This run uses the ASAP7 PDK with modified .lib files. The gates' delay, capacitance and power values were changed, so the results differ from those of the original ASAP7. The other PDK files (.lef, .gds, wire RC) are unchanged.

[src/rtl/idli_pkg.sv]
// Shared types for the idli compare path: condition codes, predicate register
// indices and the nibble-serial beat count.
package idli_pkg;

    localparam int CMP_WIDTH = 16;
    localparam int CMP_NIB   = 4;
    localparam int CMP_BEATS = CMP_WIDTH / CMP_NIB;

    typedef enum logic [2:0] {
        CMP_EQ   = 3'd0,
        CMP_NE   = 3'd1,
        CMP_LT   = 3'd2,
        CMP_GE   = 3'd3,
        CMP_LTU  = 3'd4,
        CMP_GEU  = 3'd5,
        CMP_ANY  = 3'd6,
        CMP_NONE = 3'd7
    } cmp_op_t;

    typedef enum logic [1:0] {
        P0 = 2'd0,
        P1 = 2'd1,
        P2 = 2'd2,
        P3 = 2'd3
    } preg_t;

endpackage

[src/rtl/idli_cmp_sub_m.sv]
// One nibble of the serial subtract a - b - bin; only the borrow out is needed
// by the compare unit.
module idli_cmp_sub_m #(
    parameter int NIB = 4
) (
    input  logic [NIB-1:0] a,
    input  logic [NIB-1:0] b,
    input  logic           bin,
    output logic           bout
);

    assign bout = (a < b) | ((a == b) & bin);

endmodule

[src/rtl/idli_cmp_m.sv]
// Nibble-serial compare unit feeding the predicate register file write port.
// Optional feature macro: IDLI_CMP_ANY_EN enables the ANY (bit test) condition.
import idli_pkg::*;

module idli_cmp_m #(
    parameter int WIDTH = CMP_WIDTH,
    parameter int NIB   = CMP_NIB
) (
    input  logic           i_cmp_gck,
    input  logic           i_cmp_rst_n,
    input  logic           i_cmp_start,
    input  cmp_op_t        i_cmp_op,
    input  preg_t          i_cmp_pd,
    input  logic [NIB-1:0] i_cmp_a,
    input  logic [NIB-1:0] i_cmp_b,
    input  logic           i_cmp_flush,
    output logic           o_cmp_busy,
    output preg_t          o_cmp_q,
    output logic           o_cmp_q_wr_en,
    output logic           o_cmp_q_data
);

    localparam int BEATS = WIDTH / NIB;
    localparam int CNT_W = (BEATS > 1) ? $clog2(BEATS) : 1;
    localparam logic [CNT_W-1:0] LAST = CNT_W'(BEATS - 1);

    function automatic logic cmp_result(input cmp_op_t op, input logic eq,
                                        input logic lt, input logic ltu,
                                        input logic any);
        case (op)
            CMP_EQ:  return eq;
            CMP_NE:  return ~eq;
            CMP_LT:  return lt;
            CMP_GE:  return ~lt;
            CMP_LTU: return ltu;
            CMP_GEU: return ~ltu;
            CMP_ANY: return any;
            default: return 1'b0;
        endcase
    endfunction

    function automatic logic op_writes(input cmp_op_t op);
        case (op)
            CMP_NONE: return 1'b0;
`ifdef IDLI_CMP_ANY_EN
            CMP_ANY:  return 1'b1;
`else
            CMP_ANY:  return 1'b0;
`endif
            default:  return 1'b1;
        endcase
    endfunction

    logic             busy_p0;
    logic [CNT_W-1:0] cnt_p0;
    cmp_op_t          op_p0;
    preg_t            pd_p0;
    logic             eq_p0;
    logic             brw_p0;

    logic             wr_en_p1;
    preg_t            q_p1;
    logic             data_p1;

    logic             vld_p0;
    logic [CNT_W-1:0] beat;
    cmp_op_t          op_cur;
    preg_t            pd_cur;
    logic             eq_in;
    logic             brw_in;
    logic             eq_nx;
    logic             brw_nx;
    logic             any_nx;
    logic             lt;
    logic             last_beat;
    logic             issue;
    logic             res;

    // Beat 0 comes straight from the start inputs; later beats use the held op.
    assign vld_p0    = (i_cmp_start | busy_p0) & ~i_cmp_flush;
    assign beat      = i_cmp_start ? '0 : cnt_p0;
    assign op_cur    = i_cmp_start ? i_cmp_op : op_p0;
    assign pd_cur    = i_cmp_start ? i_cmp_pd : pd_p0;
    assign eq_in     = i_cmp_start ? 1'b1 : eq_p0;
    assign brw_in    = i_cmp_start ? 1'b0 : brw_p0;
    assign eq_nx     = eq_in & (i_cmp_a == i_cmp_b);
    assign last_beat = vld_p0 & (beat == LAST);

    idli_cmp_sub_m #(.NIB(NIB)) u_sub (
        .a    (i_cmp_a),
        .b    (i_cmp_b),
        .bin  (brw_in),
        .bout (brw_nx)
    );

`ifdef IDLI_CMP_ANY_EN
    logic any_p0;
    logic any_in;
    assign any_in = i_cmp_start ? 1'b0 : any_p0;
    assign any_nx = any_in | (|(i_cmp_a & i_cmp_b));

    always_ff @(posedge i_cmp_gck) begin
        if (!i_cmp_rst_n) begin
            any_p0 <= 1'b0;
        end else if (vld_p0) begin
            any_p0 <= any_nx;
        end
    end
`else
    assign any_nx = 1'b0;
`endif

    // Signed order differs from unsigned only when the sign bits differ.
    assign lt    = (i_cmp_a[NIB-1] ^ i_cmp_b[NIB-1]) ? i_cmp_a[NIB-1] : brw_nx;
    assign res   = cmp_result(op_cur, eq_nx, lt, brw_nx, any_nx);
    assign issue = last_beat & op_writes(op_cur) & (pd_cur != P3);

    always_ff @(posedge i_cmp_gck) begin
        if (!i_cmp_rst_n) begin
            busy_p0  <= 1'b0;
            cnt_p0   <= '0;
            op_p0    <= CMP_EQ;
            pd_p0    <= P0;
            eq_p0    <= 1'b0;
            brw_p0   <= 1'b0;
            wr_en_p1 <= 1'b0;
            q_p1     <= P0;
            data_p1  <= 1'b0;
        end else begin
            wr_en_p1 <= issue;
            if (issue) begin
                q_p1    <= pd_cur;
                data_p1 <= res;
            end
            if (i_cmp_flush) begin
                busy_p0 <= 1'b0;
                cnt_p0  <= '0;
            end else if (vld_p0) begin
                eq_p0  <= eq_nx;
                brw_p0 <= brw_nx;
                if (i_cmp_start) begin
                    op_p0 <= i_cmp_op;
                    pd_p0 <= i_cmp_pd;
                end
                if (beat == LAST) begin
                    busy_p0 <= 1'b0;
                    cnt_p0  <= '0;
                end else begin
                    busy_p0 <= 1'b1;
                    cnt_p0  <= beat + 1'b1;
                end
            end
        end
    end

    // Output stage: strobe, index and result registered together.
    assign o_cmp_busy    = busy_p0;
    assign o_cmp_q_wr_en = wr_en_p1;
    assign o_cmp_q       = q_p1;
    assign o_cmp_q_data  = data_p1;

endmodule

[config.mk]
export PLATFORM = asap7
export DESIGN_NAME = idli_cmp_m
export DESIGN_NICKNAME = d
export VERILOG_FILES = /design/src/rtl/idli_pkg.sv /design/src/rtl/idli_cmp_sub_m.sv /design/src/rtl/idli_cmp_m.sv
export SDC_FILE = /design/constraint.sdc
export NUM_CORES = 1
export LEC_CHECK = 0
export BUFFER_PORTS_ARGS = -buffer_cell BUFx4_ASAP7_75t_R
export CORE_MARGIN = 1.5
export CORE_UTILIZATION = 30
export CORNER = TC
export DETAILED_ROUTE_END_ITERATION = 8
export PLACE_DENSITY = 0.51
export SLEW_MARGIN = 20
export SYNTH_ARGS = -nofsm -noshare
export SYNTH_HDL_FRONTEND = slang
export SYNTH_SLANG_ARGS = --single-unit
export TC_NLDM_LIB_FILES = /design/modified/asap7sc7p5t_AO_RVT_TT_nldm_211120.lib /design/modified/asap7sc7p5t_INVBUF_RVT_TT_nldm_220122.lib /design/modified/asap7sc7p5t_OA_RVT_TT_nldm_211120.lib /design/modified/asap7sc7p5t_SIMPLE_RVT_TT_nldm_211120.lib /design/modified/asap7sc7p5t_SEQ_RVT_TT_nldm_220123.lib
[constraint.sdc]
# times in ps, capacitances in fF
create_clock -name i_cmp_gck -period 370 [get_ports i_cmp_gck]
set_input_delay 74 -clock i_cmp_gck [delete_from_list [all_inputs] [get_ports i_cmp_gck]]
set_output_delay 74 -clock i_cmp_gck [all_outputs]
set_load 2 [all_outputs]
[asap7_excerpts/config.mk]
# Excerpt of asap7/config.mk
# A value set with ?= is a default, which the design's own settings replace.
export DONT_USE_CELLS          = *x1p*_ASAP7* *xp*_ASAP7*
export DONT_USE_CELLS          += SDF* ICG*
export IO_PLACER_H             ?= M4
export IO_PLACER_V             ?= M5
export MIN_ROUTING_LAYER       ?= M2
export MIN_CLK_ROUTING_LAYER   ?= M4
export MAX_ROUTING_LAYER       ?= M7
[asap7_excerpts/tech.lef]
# Excerpt of asap7/lef/asap7_tech_1x_201209.lef
LAYER M2
  TYPE ROUTING ;
  DIRECTION HORIZONTAL ;
  WIDTH 0.018 ;
  PITCH 0.045 0.036 ;
END M2
LAYER M3
  TYPE ROUTING ;
  DIRECTION VERTICAL ;
  PITCH 0.036 ;
  WIDTH 0.018 ;
END M3
LAYER M4
  TYPE ROUTING ;
  DIRECTION HORIZONTAL ;
  PITCH 0.048 ;
  WIDTH 0.024 ;
END M4
LAYER M5
  TYPE ROUTING ;
  DIRECTION VERTICAL ;
  PITCH 0.048 ;
  WIDTH 0.024 ;
END M5
LAYER M6
  TYPE ROUTING ;
  DIRECTION HORIZONTAL ;
  PITCH 0.064 ;
  WIDTH 0.032 ;
END M6
LAYER M7
  TYPE ROUTING ;
  DIRECTION VERTICAL ;
  PITCH 0.064 ;
  WIDTH 0.032 ;
  TYPE ROUTING ;
  DIRECTION VERTICAL ;
END M7
# Excerpt of asap7/lef/asap7sc7p5t_28_R_1x_220121a.lef
SITE asap7sc7p5t
  CLASS CORE ;
  SIZE 0.054 BY 0.270 ;
END asap7sc7p5t
[asap7_excerpts/setRC.tcl]
# Excerpt of asap7/setRC.tcl
# kohm/um and fF/um, for estimates until the routed wires are extracted.
set_layer_rc -layer M2 -resistance 4.62311E-02 -capacitance 1.84542E-01
set_layer_rc -layer M3 -resistance 3.63251E-02 -capacitance 1.53955E-01
set_layer_rc -layer M4 -resistance 2.03083E-02 -capacitance 1.89434E-01
set_layer_rc -layer M5 -resistance 1.93005E-02 -capacitance 1.71593E-01
set_layer_rc -layer M6 -resistance 1.18619E-02 -capacitance 1.76146E-01
set_layer_rc -layer M7 -resistance 1.25311E-02 -capacitance 1.47030E-01
set_wire_rc -signal -resistance 3.23151E-02 -capacitance 1.73323E-01
set_wire_rc -clock -resistance 5.13971E-02 -capacitance 1.44549E-01
[asap7_excerpts/modified/cells.lib]
/* Modified .lib (not the original ASAP7 values) */
/* An excerpt, not the whole library; the values are the modified ones that the flow read. Cells:
   for some kinds of gate, the type with the most instances after synthesis. It also covers part of
   the worst setup path after layout. Delay tables are given for some arcs of that path, cut to the
   rows and columns near its slews and loads. Where several tables fit an arc's edges, the slowest
   sets its delay; tables that set no delay on this path are left out. Further tables are examples,
   with their first few index points only. All files have the units and conditions of the first.
   Other cells, attributes and tables are omitted. */
/* /design/modified/asap7sc7p5t_AO_RVT_TT_nldm_211120.lib (modified) */
library (asap7sc7p5t_AO_RVT_TT_nldm_211120) {
  delay_model : table_lookup;
  capacitive_load_unit (1,ff);
  leakage_power_unit : "1pW";
  time_unit : "1ps";
  voltage_unit : "1V";
  nom_voltage : 0.7;
  lu_table_template (delay_template_7x7_x1) {
    variable_1 : input_net_transition;
    variable_2 : total_output_net_capacitance;
  }
  cell (AO21x1_ASAP7_75t_R) {
    area : 0.08748;
    leakage_power () {
      value : 90.9998;
    }
    pin (Y) {
      direction : output;
      function : "(A1 * A2) + (B)";
      max_capacitance : 46.08;
    }
    pin (A1) {
      direction : input;
      capacitance : 0.389217;
      rise_capacitance : 0.389217;
      fall_capacitance : 0.383235;
    }
    pin (A2) {
      direction : input;
      capacitance : 0.399014;
      rise_capacitance : 0.399014;
      fall_capacitance : 0.398727;
    }
    pin (B) {
      direction : input;
      capacitance : 0.399516;
      rise_capacitance : 0.395157;
      fall_capacitance : 0.399516;
    }
  }
  cell (AOI21x1_ASAP7_75t_R) {
    area : 0.11664;
    pin (Y) {
      direction : output;
      function : "(!A1 * !B) + (!A2 * !B)";
      max_capacitance : 23.04;
      timing () {
        related_pin : "B";
        timing_sense : negative_unate;
        timing_type : combinational;
        when : "(A1 * !A2)";
        cell_rise (delay_template_7x7_x1) {
          index_1 ("20, 40, 80");
          index_2 ("0.72, 1.44");
          values ( \
            "15.6246, 18.8193", \
            "20.1285, 24.4569", \
            "26.1437, 31.9029" \
          );
        }
      }
    }
    pin (A1) {
      direction : input;
      capacitance : 0.778764;
      rise_capacitance : 0.769181;
      fall_capacitance : 0.778764;
    }
    pin (A2) {
      direction : input;
      capacitance : 0.674302;
      rise_capacitance : 0.674302;
      fall_capacitance : 0.673725;
    }
    pin (B) {
      direction : input;
      capacitance : 0.794059;
      rise_capacitance : 0.794059;
      fall_capacitance : 0.79268;
    }
  }
}
/* /design/modified/asap7sc7p5t_INVBUF_RVT_TT_nldm_220122.lib (modified) */
library (asap7sc7p5t_INVBUF_RVT_TT_nldm_211120) {
  lu_table_template (delay_template_7x7_x1) {
    variable_1 : input_net_transition;
    variable_2 : total_output_net_capacitance;
  }
  cell (BUFx2_ASAP7_75t_R) {
    area : 0.0729;
    leakage_power () {
      value : 162.347;
    }
    pin (Y) {
      direction : output;
      function : "A";
      max_capacitance : 92.16;
      timing () {
        related_pin : "A";
        timing_sense : positive_unate;
        timing_type : combinational;
        cell_rise (delay_template_7x7_x1) {
          index_1 ("5, 10, 20");
          index_2 ("1.44, 2.88");
          values ( \
            "25.7086, 30.7421", \
            "28.4073, 33.3349", \
            "33.3115, 38.2725" \
          );
        }
      }
    }
    pin (A) {
      direction : input;
      capacitance : 0.518251;
      rise_capacitance : 0.518251;
      fall_capacitance : 0.518203;
    }
  }
  cell (INVx1_ASAP7_75t_R) {
    area : 0.04374;
    leakage_power () {
      value : 64.9717;
    }
    pin (Y) {
      direction : output;
      function : "!A";
      max_capacitance : 46.08;
      timing () {
        related_pin : "A";
        timing_sense : negative_unate;
        timing_type : combinational;
        cell_rise (delay_template_7x7_x1) {
          index_1 ("5, 10, 20");
          index_2 ("0.72, 1.44");
          values ( \
            "6.00922, 8.56189", \
            "7.56844, 10.1058", \
            "10.0861, 13.2837" \
          );
        }
      }
    }
    pin (A) {
      direction : input;
      capacitance : 0.607529;
      rise_capacitance : 0.607529;
      fall_capacitance : 0.607254;
    }
  }
}
/* /design/modified/asap7sc7p5t_OA_RVT_TT_nldm_211120.lib (modified) */
library (asap7sc7p5t_OA_RVT_TT_nldm_211120) {
  lu_table_template (delay_template_7x7_x1) {
    variable_1 : input_net_transition;
    variable_2 : total_output_net_capacitance;
  }
  power_lut_template (power_template_7x7_x1) {
    variable_1 : input_transition_time;
    variable_2 : total_output_net_capacitance;
  }
  cell (OA21x2_ASAP7_75t_R) {
    area : 0.10206;
    leakage_power () {
      value : 259.62;
    }
    pin (Y) {
      direction : output;
      function : "(A1 * B) + (A2 * B)";
      max_capacitance : 92.16;
      timing () {
        related_pin : "B";
        timing_sense : positive_unate;
        timing_type : combinational;
        when : "(A1 * !A2)";
        cell_rise (delay_template_7x7_x1) {
          index_1 ("5, 10, 20, 40");
          index_2 ("1.44, 2.88, 5.76");
          values ( \
            "25.4976, 29.8005, 37.2641", \
            "26.844, 31.1449, 38.6247", \
            "29.5219, 33.8159, 41.2822", \
            "34.2754, 38.6216, 46.1532" \
          );
        }
      }
      internal_power () {
        related_pin : "B";
        when : "(!A1 * A2)";
        rise_power (power_template_7x7_x1) {
          index_1 ("5, 10");
          index_2 ("1.44, 2.88, 5.76");
          values ( \
            "0.178497, 0.187123, 0.195875", \
            "0.174692, 0.183058, 0.192033" \
          );
        }
      }
    }
    pin (A1) {
      direction : input;
      capacitance : 0.482575;
      rise_capacitance : 0.476016;
      fall_capacitance : 0.482575;
    }
    pin (A2) {
      direction : input;
      capacitance : 0.508855;
      rise_capacitance : 0.508014;
      fall_capacitance : 0.508855;
    }
    pin (B) {
      direction : input;
      capacitance : 0.498209;
      rise_capacitance : 0.498209;
      fall_capacitance : 0.491647;
    }
  }
}
/* /design/modified/asap7sc7p5t_SIMPLE_RVT_TT_nldm_211120.lib (modified) */
library (asap7sc7p5t_SIMPLE_RVT_TT_nldm_211120) {
  lu_table_template (delay_template_7x7_x1) {
    variable_1 : input_net_transition;
    variable_2 : total_output_net_capacitance;
  }
  power_lut_template (power_template_7x7_x1) {
    variable_1 : input_transition_time;
    variable_2 : total_output_net_capacitance;
  }
  cell (AND4x1_ASAP7_75t_R) {
    area : 0.10206;
    leakage_power () {
      value : 105.026;
    }
    pin (Y) {
      direction : output;
      function : "(A * B * C * D)";
      max_capacitance : 46.08;
      timing () {
        related_pin : "A";
        timing_sense : positive_unate;
        timing_type : combinational;
        cell_rise (delay_template_7x7_x1) {
          index_1 ("5, 10");
          index_2 ("0.72, 1.44, 2.88");
          values ( \
            "26.9445, 31.1649, 38.3066", \
            "28.0994, 32.3558, 39.4449" \
          );
        }
      }
    }
    pin (A) {
      direction : input;
      capacitance : 0.410288;
      rise_capacitance : 0.409489;
      fall_capacitance : 0.410288;
    }
    pin (B) {
      direction : input;
      capacitance : 0.381239;
      rise_capacitance : 0.381239;
      fall_capacitance : 0.373407;
    }
    pin (C) {
      direction : input;
      capacitance : 0.37902;
      rise_capacitance : 0.37902;
      fall_capacitance : 0.369902;
    }
    pin (D) {
      direction : input;
      capacitance : 0.391768;
      rise_capacitance : 0.391768;
      fall_capacitance : 0.382813;
    }
  }
  cell (MAJx2_ASAP7_75t_R) {
    area : 0.13122;
    leakage_power () {
      value : 139.615;
    }
    pin (Y) {
      direction : output;
      function : "(A * B) + (A * C) + (B * C)";
      max_capacitance : 92.16;
      timing () {
        related_pin : "A";
        timing_sense : positive_unate;
        timing_type : combinational;
        cell_rise (delay_template_7x7_x1) {
          index_1 ("5, 10, 20");
          index_2 ("1.44, 2.88, 5.76");
          values ( \
            "18.9717, 22.3381, 28.0541", \
            "20.2631, 23.6228, 29.3386", \
            "23.0949, 26.4416, 32.1566" \
          );
        }
      }
    }
    pin (A) {
      direction : input;
      capacitance : 0.472118;
      rise_capacitance : 0.471831;
      fall_capacitance : 0.472118;
    }
    pin (B) {
      direction : input;
      capacitance : 0.890891;
      rise_capacitance : 0.883828;
      fall_capacitance : 0.890891;
    }
    pin (C) {
      direction : input;
      capacitance : 0.757618;
      rise_capacitance : 0.757618;
      fall_capacitance : 0.756961;
    }
  }
  cell (NAND2x1_ASAP7_75t_R) {
    area : 0.08748;
    leakage_power () {
      value : 61.1278;
    }
    pin (Y) {
      direction : output;
      function : "(!A) + (!B)";
      max_capacitance : 46.08;
      timing () {
        related_pin : "A";
        timing_sense : negative_unate;
        timing_type : combinational;
        cell_rise (delay_template_7x7_x1) {
          index_1 ("5, 10");
          index_2 ("0.72, 1.44");
          values ( \
            "14.5279, 18.6778", \
            "16.9295, 21.2156" \
          );
        }
      }
      internal_power () {
        related_pin : "B";
        rise_power (power_template_7x7_x1) {
          index_1 ("5, 10");
          index_2 ("0.72, 1.44");
          values ( \
            "0.279209, 0.290316", \
            "0.268224, 0.276926" \
          );
        }
      }
    }
    pin (A) {
      direction : input;
      capacitance : 0.990183;
      rise_capacitance : 0.990183;
      fall_capacitance : 0.953971;
    }
    pin (B) {
      direction : input;
      capacitance : 0.990331;
      rise_capacitance : 0.988843;
      fall_capacitance : 0.990331;
    }
  }
  cell (NOR2x1_ASAP7_75t_R) {
    area : 0.08748;
    leakage_power () {
      value : 110.785;
    }
    pin (Y) {
      direction : output;
      function : "(!A * !B)";
      max_capacitance : 46.08;
      timing () {
        related_pin : "A";
        timing_sense : negative_unate;
        timing_type : combinational;
        cell_rise (delay_template_7x7_x1) {
          index_1 ("5, 10");
          index_2 ("0.72, 1.44, 2.88");
          values ( \
            "9.02126, 11.7484, 17.1208", \
            "10.4828, 13.2314, 18.6318" \
          );
        }
      }
    }
    pin (A) {
      direction : input;
      capacitance : 1.0314;
      rise_capacitance : 0.992655;
      fall_capacitance : 1.0314;
    }
    pin (B) {
      direction : input;
      capacitance : 1.0477;
      rise_capacitance : 1.0477;
      fall_capacitance : 1.04515;
    }
  }
  cell (OR3x1_ASAP7_75t_R) {
    area : 0.08748;
    leakage_power () {
      value : 94.835;
    }
    pin (Y) {
      direction : output;
      function : "(A) + (B) + (C)";
      max_capacitance : 46.08;
    }
    pin (A) {
      direction : input;
      capacitance : 0.567849;
      rise_capacitance : 0.567849;
      fall_capacitance : 0.565836;
    }
    pin (B) {
      direction : input;
      capacitance : 0.53094;
      rise_capacitance : 0.520073;
      fall_capacitance : 0.53094;
    }
    pin (C) {
      direction : input;
      capacitance : 0.531214;
      rise_capacitance : 0.519334;
      fall_capacitance : 0.531214;
    }
  }
  cell (OR4x1_ASAP7_75t_R) {
    area : 0.10206;
    pin (Y) {
      direction : output;
      function : "(A) + (B) + (C) + (D)";
      max_capacitance : 46.08;
      timing () {
        related_pin : "D";
        timing_sense : positive_unate;
        timing_type : combinational;
        cell_fall (delay_template_7x7_x1) {
          index_1 ("5, 10, 20");
          index_2 ("0.72, 1.44, 2.88");
          values ( \
            "49.8766, 55.4129, 64.3874", \
            "51.2511, 56.7702, 65.7434", \
            "53.7866, 59.3342, 68.3064" \
          );
        }
      }
    }
    pin (A) {
      direction : input;
      capacitance : 0.572328;
      rise_capacitance : 0.572328;
      fall_capacitance : 0.568798;
    }
    pin (B) {
      direction : input;
      capacitance : 0.529781;
      rise_capacitance : 0.519431;
      fall_capacitance : 0.529781;
    }
    pin (C) {
      direction : input;
      capacitance : 0.525866;
      rise_capacitance : 0.515548;
      fall_capacitance : 0.525866;
    }
    pin (D) {
      direction : input;
      capacitance : 0.544543;
      rise_capacitance : 0.5326;
      fall_capacitance : 0.544543;
    }
  }
  cell (XNOR2x2_ASAP7_75t_R) {
    area : 0.16038;
    leakage_power () {
      value : 241.268;
    }
    pin (Y) {
      direction : output;
      function : "(A * B) + (!A * !B)";
      max_capacitance : 92.16;
      timing () {
        related_pin : "A";
        timing_sense : positive_unate;
        timing_type : combinational;
        when : "B";
        cell_rise (delay_template_7x7_x1) {
          index_1 ("5, 10");
          index_2 ("1.44, 2.88, 5.76");
          values ( \
            "21.2269, 24.8092, 30.9613", \
            "22.3461, 25.928, 32.0812" \
          );
        }
      }
    }
    pin (A) {
      direction : input;
      capacitance : 0.778124;
      rise_capacitance : 0.774714;
      fall_capacitance : 0.778124;
    }
    pin (B) {
      direction : input;
      capacitance : 0.752278;
      rise_capacitance : 0.752278;
      fall_capacitance : 0.668616;
    }
  }
}
/* /design/modified/asap7sc7p5t_SEQ_RVT_TT_nldm_220123.lib (modified) */
library (asap7sc7p5t_SEQ_RVT_TT_nldm_220123) {
  lu_table_template (delay_template_7x7) {
    variable_1 : input_net_transition;
    variable_2 : total_output_net_capacitance;
  }
  power_lut_template (passive_power_template_7x1) {
    variable_1 : input_transition_time;
  }
  cell (DFFHQNx1_ASAP7_75t_R) {
    area : 0.2916;
    leakage_power () {
      value : 255.008;
    }
    pin (QN) {
      direction : output;
      function : "IQN";
      max_capacitance : 46.08;
      timing () {
        related_pin : "CLK";
        timing_sense : non_unate;
        timing_type : rising_edge;
        cell_fall (delay_template_7x7) {
          index_1 ("10, 20, 40");
          index_2 ("2.88, 5.76");
          values ( \
            "80.1017, 96.5049", \
            "84.4197, 100.827", \
            "91.8484, 108.258" \
          );
        }
      }
    }
    pin (CLK) {
      direction : input;
      capacitance : 0.460494;
      rise_capacitance : 0.460233;
      fall_capacitance : 0.460494;
      internal_power () {
        when : "(!D * !QN)";
        fall_power (passive_power_template_7x1) {
          index_1 ("5, 10");
          values ( \
            "0.510715, 0.50766" \
          );
        }
      }
    }
    pin (D) {
      direction : input;
      capacitance : 0.542057;
      rise_capacitance : 0.542057;
      fall_capacitance : 0.539035;
    }
    ff (IQN,IQNN) {
      clocked_on : "CLK";
      next_state : "!D";
    }
  }
}
# results with the modified .lib
* Use of the excerpt's cells after synthesis
Cells by type:
- INVx1 | count 16, area 0.700 um^2
- DFFHQNx1 | count 14, area 4.082 um^2
- NAND2x1 | count 13, area 1.137 um^2
- BUFx2 | count 12, area 0.875 um^2
- OA21x2 | count 9, area 0.919 um^2
- AO21x1 | count 6, area 0.525 um^2
- XNOR2x2 | count 5, area 0.802 um^2
- AND4x1 | count 3, area 0.306 um^2
- NOR2x1 | count 3, area 0.262 um^2
- OR3x1 | count 3, area 0.262 um^2
- MAJx2 | count 1, area 0.131 um^2
- AOI21x1 | count 1, area 0.117 um^2
- OR4x1 | count 1, area 0.102 um^2
- types not in the excerpt (13) | count 28, area 3.455 um^2
- total | count 115, area 13.676 um^2

* Slew, load and delay along the final worst setup path
Loads are pin plus wire capacitance. Wire resistance can move a delay away from a plain table lookup.
Launch: path type reg2reg, launch clock arrival 64.6 ps
Arcs:
- DFFHQNx1 | pins CLK to QN, edge in and out rise to fall, input wire delay 0.0 ps, input slew 37.0 ps, load 3.63 fF, arc delay 94.9 ps
- AO21x1 | pins A1 to Y, edge in and out fall to fall, input wire delay 0.1 ps, input slew 53.7 ps, load 1.25 fF, arc delay 36.5 ps
- OR4x1 | pins D to Y, edge in and out fall to fall, input wire delay 0.1 ps, input slew 15.0 ps, load 1.02 fF, arc delay 54.8 ps
- AOI21x1 | pins B to Y, edge in and out fall to rise, input wire delay 0.1 ps, input slew 22.8 ps, load 1.34 fF, arc delay 19.1 ps
- OA21x2 | pins B to Y, edge in and out rise to rise, input wire delay 0.1 ps, input slew 22.9 ps, load 2.47 fF, arc delay 33.2 ps
- OA21x2 | pins A2 to Y, edge in and out rise to rise, input wire delay 0.2 ps, input slew 19.7 ps, load 0.62 fF, arc delay 26.7 ps
- OA21x2 | pins B to Y, edge in and out rise to rise, input wire delay 0.0 ps, input slew 10.6 ps, load 0.58 fF, arc delay 24.4 ps
End of the path: arrival 355.1 ps, data required time 424.4 ps, path slack 69.3 ps

# results with the modified .lib
==> run_results.csv <==
group,metric,value,unit
status,outcome,"completed",
logic_synthesis,yosysSeqAreaShare,0.299,
route,dr.pass1.iters,2,
clock_tree,clkSinkCount,14,
logic_synthesis,yosysUniqueCellTypes,26,
route,wl_m2,99,µm
clock_tree,htree_levels,1,
clock_tree,cts_resized,0,
die,start_util,0.315,
sta,fin_crit_sh,0.813,
grt,grt_use_total,0.0337,
setup_path,startpoint,"o_cmp_busy",
setup_path,worstSetupPathType,"flop to flop",
sta,setup_violations,0,
setup_path,crit_end,"o_cmp_q_data",
logic_synthesis,syn_inst,115,
setup_path,r2r_cells,6,
sta,finalClockSkew,2.45,ps
route,viasPerCell,5.36,
placed_design,routabilityCongestion,0.476,
logic_synthesis,synthTopCellsByArea,"DFFHQNx1 30%, NAND2x1 8.3%, OA211x2 6.8%",
finish,drive_gt1_frac,0.457,
die,chipWidth,9.75,µm
route,vias,948,
setup_path,crit_path_start_kind,"flop",
logic_synthesis,synth_top_flop_cell,"DFFHQNx1",
route,wl_m4,15,µm
logic_synthesis,synth_area_leader_cell,"DFFHQNx1",
finish,fillCellCount,221,
clock_tree,cts_buffer_depth,2,
die,fp.dieH,9.75,µm
route,ant_nets,0,
logic_synthesis,async_reset_ff_frac,0,
setup_path,cp_max_fo,5,
logic_synthesis,synth_top_area_share,0.299,
setup_path,cp-end-kind,"flop",
die,io-pin-count,22,
finish,syn_to_final_growth,22.2,%
route,dr_wl_m3,109,µm
power,p_leak,16.1,nW
setup_path,crit_arrival,355,ps
sta,timing.hold.ws,42.3,ps
flow_run,max-cap-violations,0,
sta,worst_pin_slew,60.6,ps
logic_synthesis,yosys_warnings,1,
sta,rsz0062_at_grt,"no",
placed_design,port_buffers,21,
clock_tree,ctsHoldBuffers,0,
power,p_per_area,5750,mW/mm²
worst_hold_path,hold_class,"primary input to flop",
route,wl_per_cell,1.34,µm
setup_path,crit_required,424,ps
finish,antennaDiodeCount,0,
clock_tree,cts_buffers,3,
logic_synthesis,ys_seq_elements,14,
grt,grt_pass1_vias,967,
sta,slew_violations,0,
setup_path,regToRegSetupSlack,69,ps
setup_path,r2r_start,"o_cmp_busy",
grt,overflow,0,
clock_tree,cts_tree,"built",
route,drc,0,
logic_synthesis,synth_nets,132,
grt,grt_pass1_wl,420,µm
route,first_iter_violations,8,
die,die_area,95.1,µm²
logic_synthesis,avgSynthCellArea,0.119,µm²
clock_tree,postCtsSetupBuffers,0,
setup_path,reg2reg_to,"o_cmp_q_data",
power,ir_drop,1130,µV
die,coreArea,43.4,µm²
grt,grt_max_degree,14,
power,finalPower,96.1,µW
placed_design,hpwl,199,µm
sta,fin_tns_setup,0,ps
route,drt-total-wl,238,µm
sta,relSlewSlack,0.811,
sta,hold_viol_final,0,
logic_synthesis,syn-cell-area,13.7,µm²
finish,layout.nets,147,
sta,finalCriticalPeriod,301,ps
sta,max_freq,3330,MHz
clock_tree,clock-root-buffer,"BUFx2",
clock_tree,clk_pin_slew,40,ps
die,core.rowCount,24,
clock_tree,insertion_delay,65,ps
[kinds of logic (layout without fill, tap and decap cells)]
group | count (synthesis) | after routing | share of synthesized area
DFF | 14 | 14 | 0.299
buffers and inverters | 31 | 45 | 0.141
AOI/OAI and AO/OA | 33 | 33 | 0.285
and+or+nand+nor | 30 | 30 | 0.196
adders and majority gates | 1 | 1 | 0.00959
xor gates and xnor gates | 6 | 6 | 0.0704
[state kept, by name, indices dropped and copies added, names as in the netlist]
name           count
cnt_p0             2
o_cmp_q_wr_en      1
o_cmp_q_data       1
o_cmp_busy         1
pd_p0              2
brw_p0             1
o_cmp_q            2
eq_p0              1
op_p0              3
[report_power, final]
| part | leakage, nW | total (mW) | switching (mW) | internal (mW) |
|---|---|---|---|---|
| combinational | 12.3 | 0.0271 | 0.0102 | 0.0169 |
| sequential | 3.46 | 0.0434 | 0.00177 | 0.0417 |
| clock | 0.406 | 0.0256 | 0.0144 | 0.0112 |
| total | 16.1 | 0.0961 | 0.0264 | 0.0697 |
[worst min path at each step]
stage	cells after the start	endpoint	slack [ps]	from
finish	2	o_cmp_q[1]	42	i_cmp_rst_n
global route	2	o_cmp_q[1]	42	i_cmp_rst_n
CTS	2	o_cmp_q[1]	43	i_cmp_rst_n
detailed placement	1	o_cmp_q[0]	71	o_cmp_q[0]
global placement	1	o_cmp_q[0]	70	o_cmp_q[0]
floorplan	1	o_cmp_q[0]	67	o_cmp_q[0]
[layer usage]
layer,share of wire,up-vias,track usage
M7,0,-,0
M6,0,0,0
M5,0.059,0,0.0143
M4,0.063,15,0.0201
M3,0.46,39,0.0606
M2,0.42,489,0.0698
M1,-,405,-
[final cells by class]
type                    count  area (µm²)  share of cell area
clock buffers               4       0.335              0.0201
repair buffers             24        2.46               0.147
inverters                  17       0.758              0.0454
flip-flops and latches     14        4.08               0.244
multi-input cells          70        7.67               0.459
well taps                  48        1.40              0.0838
[Yosys cell counts, types with 2 or more instances]
cell type,instances
OA211x2,8
BUFx6f,2
NOR2x1,3
INVx1,16
AO21x1,6
AO22x1,2
DFFHQNx1,14
OAI21x1,3
AND4x1,3
AND3x1,3
XNOR2x2,5
BUFx2,12
AND2x2,3
OR3x1,3
OA21x2,9
NAND2x1,13
[layout by cell type (no fill, tap or decap), types with 2 or more instances in the layout]
master,Yosys,layout
OAI21x1,3,3
NOR2x1,3,3
OA211x2,8,8
BUFx3,0,2
OR3x1,3,3
DFFHQNx1,14,14
XNOR2x2,5,5
AO22x1,2,2
NAND2x1,13,13
OA21x2,9,9
AND4x1,3,3
AND3x1,3,3
BUFx2,12,3
AO21x1,6,6
INVx1,16,16
AND2x2,3,3
BUFx4,0,21
[per-stage QoR]
stage,util,worst slack [ps],std cells,area [µm²]
floorplan,-,26.2,115,13.7
global placement,0.377,19.2,173,16.4
detailed placement,0.377,16.4,173,16.4
CTS,0.385,67.1,177,16.7
global route,0.385,60.8,177,16.7
finish,0.385,69.3,177,16.7
[critical path, stage by stage (launching register included)]
cell and delay, ps:
DFFHQNx1 95, AO21x1 37, OR4x1 55, AOI21x1 19, OA21x2 33, OA21x2 27, OA21x2 24
Note: power is estimated with default switching activity, not from simulation.
